`config.mk`:
```
export PLATFORM = ihp-sg13g2
export DESIGN_NAME = fft_bitrev_unscramble
export DESIGN_NICKNAME = d
export VERILOG_FILES = /design/src/rtl/fft_bitrev_unscramble.sv
export SDC_FILE = /design/constraint.sdc
export NUM_CORES = 1
export LEC_CHECK = 0
export BUFFER_PORTS_ARGS = -buffer_cell sg13g2_buf_1
export CAP_MARGIN = 5
export CORE_AREA = 18 18 104 123
export DETAILED_ROUTE_END_ITERATION = 8
export DIE_AREA = 0 0 122 141
export PLACE_DENSITY = 0.9
export SLEW_MARGIN = 10
export SYNTH_ARGS = -nofsm -noshare
export SYNTH_HDL_FRONTEND = slang
export SYNTH_SLANG_ARGS = --single-unit
```
`constraint.sdc`:
```
create_clock -name clk -period 2.4 [get_ports clk]
set_input_delay 0.24 -clock clk [delete_from_list [all_inputs] [get_ports clk]]
set_output_delay 0.24 -clock clk [all_outputs]
set_load 0.03 [all_outputs]
```
`src/rtl/fft_bitrev_unscramble.sv`:
```
// Ping-pong reorder buffer: takes FFT frames in bit-reversed order and streams them out in natural order.
// Define FFT_UNSCRAMBLE_FLUSH_EN to add a synchronous active-high flush port.
module fft_bitrev_unscramble #(
  parameter int SAMPLES = 8,
  parameter int WIDTH   = 3,
  parameter int AW      = $clog2(SAMPLES)
) (
  input  logic             clk,
  input  logic             rst_n,
`ifdef FFT_UNSCRAMBLE_FLUSH_EN
  input  logic             flush,
`endif
  input  logic             in_valid,
  output logic             in_ready,
  input  logic [WIDTH-1:0] in_data,
  output logic             out_valid,
  input  logic             out_ready,
  output logic [WIDTH-1:0] out_data,
  output logic [AW-1:0]    out_index,
  output logic             out_last
);

  typedef enum logic [1:0] {EMPTY, FILLING, FULL, DRAINING} bank_state_e;

  localparam logic [AW-1:0] LAST = AW'(SAMPLES - 1);

  bank_state_e      state [2];
  logic [WIDTH-1:0] mem [2][SAMPLES];
  logic             wb;
  logic             rb;
  logic [AW-1:0]    wr_cnt;
  logic [AW-1:0]    rd_cnt;
  logic             flush_now;
  logic             in_fire;
  logic             out_fire;

`ifdef FFT_UNSCRAMBLE_FLUSH_EN
  assign flush_now = flush;
`else
  assign flush_now = 1'b0;
`endif

  function automatic logic [AW-1:0] bitrev(input logic [AW-1:0] idx);
    logic [AW-1:0] r;
    for (int i = 0; i < AW; i++) begin
      r[i] = idx[AW-1-i];
    end
    return r;
  endfunction

  assign in_ready  = (state[wb] == EMPTY) || (state[wb] == FILLING);
  assign out_valid = (state[rb] == FULL)  || (state[rb] == DRAINING);
  assign in_fire   = in_valid && in_ready;
  assign out_fire  = out_valid && out_ready;

  assign out_data  = out_valid ? mem[rb][rd_cnt] : '0;
  assign out_index = out_valid ? rd_cnt : '0;
  assign out_last  = out_valid && (rd_cnt == LAST);

  // Storage is deliberately left unreset; the bank states decide what is live.
  always_ff @(posedge clk) begin
    if (in_fire && !flush_now) begin
      mem[wb][bitrev(wr_cnt)] <= in_data;
    end
  end

  // Writer and reader can never own the same bank at once (their legal states are
  // disjoint), so both updates below always touch different banks.
  always_ff @(posedge clk or negedge rst_n) begin
    if (!rst_n) begin
      state[0] <= EMPTY;
      state[1] <= EMPTY;
      wb       <= 1'b0;
      rb       <= 1'b0;
      wr_cnt   <= '0;
      rd_cnt   <= '0;
    end else if (flush_now) begin
      state[0] <= EMPTY;
      state[1] <= EMPTY;
      wb       <= 1'b0;
      rb       <= 1'b0;
      wr_cnt   <= '0;
      rd_cnt   <= '0;
    end else begin
      if (in_fire) begin
        state[wb] <= (wr_cnt == LAST) ? FULL : FILLING;
        wr_cnt    <= wr_cnt + AW'(1);
        if (wr_cnt == LAST) begin
          wb <= ~wb;
        end
      end
      if (out_fire) begin
        state[rb] <= (rd_cnt == LAST) ? EMPTY : DRAINING;
        rd_cnt    <= rd_cnt + AW'(1);
        if (rd_cnt == LAST) begin
          rb <= ~rb;
        end
      end
    end
  end

endmodule

```
==> flow_summary.yaml, run 1 <==
finish:
  fin_nets: 293
  diodes: 0
  area_delta_synth_final_pct: 16.7
  design_area_um2: 5930
  drive_gt1_share_pct: 7.93
global_routing:
  antenna_found_initial: 0
  gr-total-overflow: 0
  grt_pass1_wl_um: 12200
  grt_pass1_vias: 1855
  grt_max_degree: 17
  track_usage_pct: 6.76
timing:
  skew_ns: 0.00244
  final.min_clock_period_ns: 1.88
  finalHoldViolations: 0
  slew_headroom_pct: 86.1
  setup_viol: 0
  rsz0062_at_grt: "no"
  drv_fanout: 1
  worstMarginPinSlew_ns: 0.347
  fmax_mhz: 532
  period_share_pct: 78.3
  holdWs_ns: 0.110
  postLayoutSetupSlackWorst_ns: 0.521
  fin_tns_setup_ns: 0
  drv_slew: 0
outcome:
  status: "finished, violations left"
  failed_checks: "fanout limit"
synth:
  synth_ff_type: "dfrbpq_1"
  yosysTopAreaCellShare_pct: 55.9
  avgSynthCellArea_um2: 25.2
  syn_inst: 202
  yosys-top-cells-area: "dfrbpq_1, mux2_1, mux4_1, nand2b_1, xnor2_1"
  ys_seq_area_share_pct: 55.9
  ys.warnings.count: 1
  synth_area_um2: 5080
  synth_most_common_cell: "mux2_1"
  yosysUniqueCellTypes: 29
  ys_ff_latch: 58
  synth_top_area_cell: "dfrbpq_1"
  synth_top_cells_by_count: "mux2_1, dfrbpq_1, mux4_1, nor2_1, nand2b_1"
clock_network:
  insertion_delay_ns: 0.33
  cts_resized: 0
  htreeDepth: 4
  hold_buffers: 0
  cts_buffer_depth: 2
  cts_made_buffers: 17
  cts_setup_buffers: 0
  clk_pin_slew_ns: 0.03
  cts_sinks: 58
  cts_tree: "done"
  clock-root-buffer: "buf_4"
floorplan:
  die_area_um2: 17200
  fp.dieH_um: 141
  initial_utilization_pct: 58.3
  core_area_um2: 8720
  chipWidth_um: 122
  io_pins: 16
  taps: 0
  rows: 27
setup_path:
  required_ns: 2.16
  start_kind: "flop"
  cp_data_arrival_time_ns: 1.64
  crit_slowest_cell: "dfrbpq_1"
  path_class: "reg2out"
  critical-path-max-stage-delay_ns: 0.29
  crit_path_cell_trace: "buf_1 > mux2_1 > mux4_1 > mux2_1 > and2_1 > buf_1"
  cp-end-kind: "output pin"
  worstPathMaxFanout: 8
placement:
  place_ws_ns: 0.860
  io_buffers: 15
  dpl.hpwl_um: 5820
  post_dp_cell_area_um2: 5510
  gp_congestion: 0.454
pwr:
  irDropWorstVdd_uv: 3370
  p_per_area_nw_per_um2: 688
  finalPower_mw: 4.08
  p_leak_nw: 212
worst_hold_path:
  hold_class: "in2async"
drt:
  drc: 0
  ant_nets: 0
  drt_iter0_drc: 69
  via_count: 1689
  avgViaCountPerCell: 5.82
  post_drt_wl_per_cell_um: 25.9
  dr.pass1.iters: 4
  routed_wl_um: 7520
job:
  drv_cap: 0
==> worst max-delay path, delay by kind of cell (launching register included) <==
family                 cells  cell delay [ns]
AND/OR/NAND/NOR            1             0.08
buffers and inverters      2             0.42
multiplexers               3             0.53
flip-flops                 1             0.29
==> final cells by class <==
type,instances,area (um^2)
flip-flops and latches,58,2840
repair buffers,27,196
clock inverters,6,32.7
multi-input cells,131,2100
fillers,390,2790
tie cells,48,348
clock buffers,17,392
inverters,3,16.3
==> report_power, final <==
part	switching (mW)	internal, mW
combinational	0.442	0.674
clock	0.271	0.508
sequential	0.241	1.94
==> kinds of logic after synthesis <==
| family | synth area share, % |
|---|---|
| and+or+nand+nor | 8.78 |
| AOI/OAI and AO/OA | 1.28 |
| buffers and inverters | 2.53 |
| DFF | 55.9 |
| other | 0.143 |
| xor gates and xnor gates | 1.71 |
| muxes | 29.6 |
==> through the flow <==
stage               std cells  utilization [%]
floorplan                 249                -
CTS                       290             68.0
detailed placement        267             63.2
global placement          267             63.2
finish                    290             68.0
global route              290             68.0
==> path summary, 6_finish.rpt <==
kind	from	slack, ns	end	cells past startpoint
worst min register to register	mem[0][6]$_DFFE_PP_	0.32	mem[0][6]$_DFFE_PP_	1
min in group clk	in_data[0]	0.11	mem[0][21]$_DFFE_PP_	2
max in group asynchronous	rst_n	1.99	rd_cnt[0]$_DFFE_PN0P_	2
worst min-delay path	rst_n	0.11	wr_cnt[0]$_DFFE_PN0P_	1
worst max-delay path	rd_cnt[0]$_DFFE_PN0P_	0.52	out_data[1]	6
worst max register to register	wb$_DFFE_PN0P_	1.14	mem[1][0]$_DFFE_PP_	4
==> cell usage in the layout (no fill, tap or decap), drive strengths merged, types with 8 or more instances in the layout <==
cell type   n
mux2       62
dfrbpq     58
tiehi      48
buf        44
nor2       12
mux4       10
inv         9
nand2b      8
==> metal layers <==
metal   wire (um)  vias to the layer above  part of all wire [%]  GRT usage, %
Metal1          -                      907                     -             -
Metal5          0                        -                     0             0
Metal3       3210                       32                    43          10.8
Metal4        215                        0                   2.9             0
Metal2       4090                      750                    54          16.9
==> sequential cells by signal, summed over array words and instances, names as in the netlist <==
name,cells
rb,1
wb,1
wr_cnt,3
rd_cnt,3
mem,48
state,2
Note: power is estimated with default switching activity, not from simulation.
==> run 2: changes to the inputs <==
- ABC_AREA: not set -> 1
- CORE_AREA: 18 18 104 123 -> 18 18 112 134
- DIE_AREA: 0 0 122 141 -> 0 0 130 152
- PLACE_DENSITY: 0.9 -> 0.86
- clock period: 2.4 -> 1.7 ns (I/O delays scaled with it)
==> run 2 against run 1 <==
Against the previous run: the flow still finishes with violations (fanout limit); cell count is 67% higher; flip-flop and latch count stayed put; register-to-register slack worse by 0.84 ns; power is 37% higher; clock power is 44% higher; critical path depth is 4 higher; setup slack worse by 0.38 ns; global-route usage is 0.75 points higher; synthesized area is 9.8% higher; largest power group unchanged; highest routed layer unchanged.
==> flow_summary.yaml, run 2 <==
global_routing:
  gr-total-overflow: 0
  grt_pass1_vias: 2632
  track_usage_pct: 7.51
  antenna_found_initial: 0
  grt_pass1_wl_um: 16400
  grt_max_degree: 17
clock_network:
  insertion_delay_ns: 0.33
  hold_buffers: 0
  cts_made_buffers: 17
  clk_pin_slew_ns: 0.03
  clock-root-buffer: "buf_4"
  htreeDepth: 4
  cts_buffer_depth: 2
  cts_sinks: 58
  cts_setup_buffers: 0
  cts_tree: "done"
setup_path:
  path_class: "reg2out"
  critical-path-max-stage-delay_ns: 0.24
  cpMostUsedCell: "nand2_1"
  critical-path-top-delay-family: "buffers and inverters"
  crit_path_cell_trace: "buf_4 > buf_2 > nand2_1 > nand3_1 > nand2_1 > nand2_1 > nand2_1 > nand2_1 > nand2_1 > buf_2"
  cp_num_buf_inv: 3
  cp-end-kind: "output pin"
  crit_slowest_cell: "dfrbpq_1"
  timing.rr.start: "wb$_DFFE_PN0P_"
  required_ns: 1.53
  cp_data_arrival_time_ns: 1.39
  worstPathMaxFanout: 8
  reg2reg_depth: 6
  r2r_slack_ns: 0.30
  start_kind: "flop"
  r2r_end: "mem[0][17]$_DFFE_PP_"
placement:
  gp_congestion: 0.500
  io_buffers: 15
  dpl.hpwl_um: 7790
  post_dp_cell_area_um2: 5970
finish:
  fill_cells: 571
  final_cell_mix: "nand2_1, dfrbpq_1, tiehi"
  fin_nets: 486
  largest_register_ffs: 48
  mostFrequentLayoutCell: "nand2_1"
  diodes: 0
  design_area_um2: 6420
  top_register: "mem"
  drive_gt1_share_pct: 8.90
  top_regs: "mem: 48 flops, rd_cnt: 3 flops, wr_cnt: 3 flops"
  area_delta_synth_final_pct: 15.1
synth:
  ys.warnings.count: 1
  ys_ff_latch: 58
  yosysTopAreaCellShare_pct: 50.9
  yosys-top-cells-area: "dfrbpq_1, nand2_1, nand3_1, o21ai_1, inv_1"
  avgSynthCellArea_um2: 14.0
  synth_ff_type: "dfrbpq_1"
  synth_top_cells_by_count: "nand2_1, dfrbpq_1, inv_1, nand3_1, o21ai_1"
  ys_seq_area_share_pct: 50.9
  yosysUniqueCellTypes: 22
  synth_most_common_cell: "nand2_1"
  synth_top_area_cell: "dfrbpq_1"
  synth_area_um2: 5580
  syn_inst: 399
drt:
  drt_iter0_drc: 208
  drc: 0
  dr.pass1.iters: 4
  post_drt_wl_per_cell_um: 20.8
  routed_wl_um: 10000
  via_count: 2636
  ant_nets: 0
  avgViaCountPerCell: 5.46
timing:
  fin_tns_setup_ns: 0
  worstMarginPinSlew_ns: 0.410
  final.min_clock_period_ns: 1.56
  period_share_pct: 91.9
  finalHoldViolations: 0
  slew_headroom_pct: 83.6
  fmax_mhz: 640
  rsz0062_at_grt: "no"
  skew_ns: 0.00541
  drv_slew: 0
  drv_fanout: 1
  setup_viol: 0
  holdWs_ns: 0.0636
floorplan:
  core_area_um2: 10600
  io_pins: 16
  initial_utilization_pct: 52.6
  die_area_um2: 19800
  rows: 30
  fp.dieH_um: 152
  chipWidth_um: 130
  taps: 0
outcome:
  failed_checks: "fanout limit"
  status: "finished, violations left"
pwr:
  p_leak_nw: 291
  p_per_area_nw_per_um2: 874
  finalPower_mw: 5.61
  irDropWorstVdd_uv: 7770
job:
  drv_cap: 0
worst_hold_path:
  hold_class: "in2async"
run 2: layout make-up:
cell class                      instances  area (um^2)  share of cell area [%]
Sequential cell                        58         2840                    44.3
Multi-Input combinational cell        290         2370                    37.0
Clock buffer                           17          392                    6.11
Tie cell                               48          348                    5.43
Timing Repair Buffer                   30          238                    3.70
Inverter                               34          194                    3.02
Clock inverter                          6         32.7                   0.509
run 2: cells by family after synthesis:
kind of cell	after synthesis	synth area share, %
DFF	58	50.9
and+or+nand+nor	242	34.1
buffers and inverters	50	6.54
xor gates and xnor gates	5	1.30
AOI/OAI and AO/OA	43	7.02
other	1	0.130
run 2: metal layers:
metal | wire, um | vias up | GRT usage (%) | share of wire, %
Metal1 | - | 1409 | - | -
Metal2 | 5580 | 1132 | 21.4 | 56
Metal3 | 3870 | 95 | 10.1 | 39
Metal4 | 580 | 0 | 0 | 5.8
Metal5 | 0 | - | 0 | 0
run 2: how the worst max path moves through the flow:
stage / start / end / cells after the start
4_1_cts: rb$_DFFE_PN0P_ / out_data[1] / 9
6_report: rb$_DFFE_PN0P_ / out_data[1] / 10
3_3_place_gp: rb$_DFFE_PN0P_ / out_data[1] / 9
5_1_grt: rb$_DFFE_PN0P_ / out_data[1] / 10
2_1_floorplan: state[3]$_DFF_PN0_ / out_data[0] / 6
3_5_place_dp: wb$_DFFE_PN0P_ / mem[0][17]$_DFFE_PP_ / 6
run 2: report_power, final:
group / internal, mW / total (mW) / switching, mW
Sequential: 2.65 / 2.91 / 0.257
Clock: 0.718 / 1.12 / 0.404
Combinational: 0.539 / 1.57 / 1.04
Total: 3.91 / 5.61 / 1.70
run 2: what timing repair did:
item                       CTS  global route
setup endpoints to repair    2             3
gates cloned                 0             0
pin swaps                    0             0
resized for setup            1            11
run 2: worst register-to-register path, delay by kind of cell (launching register included):
family	cells	stage delay [ns]
buffers and inverters	1	0.06
and+or+nand+nor	5	0.98
DFF	1	0.24
run 2: stage by stage:
step,std cells,worst slack (ns),util [%]
final,483,0.137,60.5
after floorplan,446,0.302,-
after detailed placement,460,0.332,56.2
after global placement,460,0.345,56.2
after CTS,483,0.0396,60.2
after global routing,483,0.0204,60.5
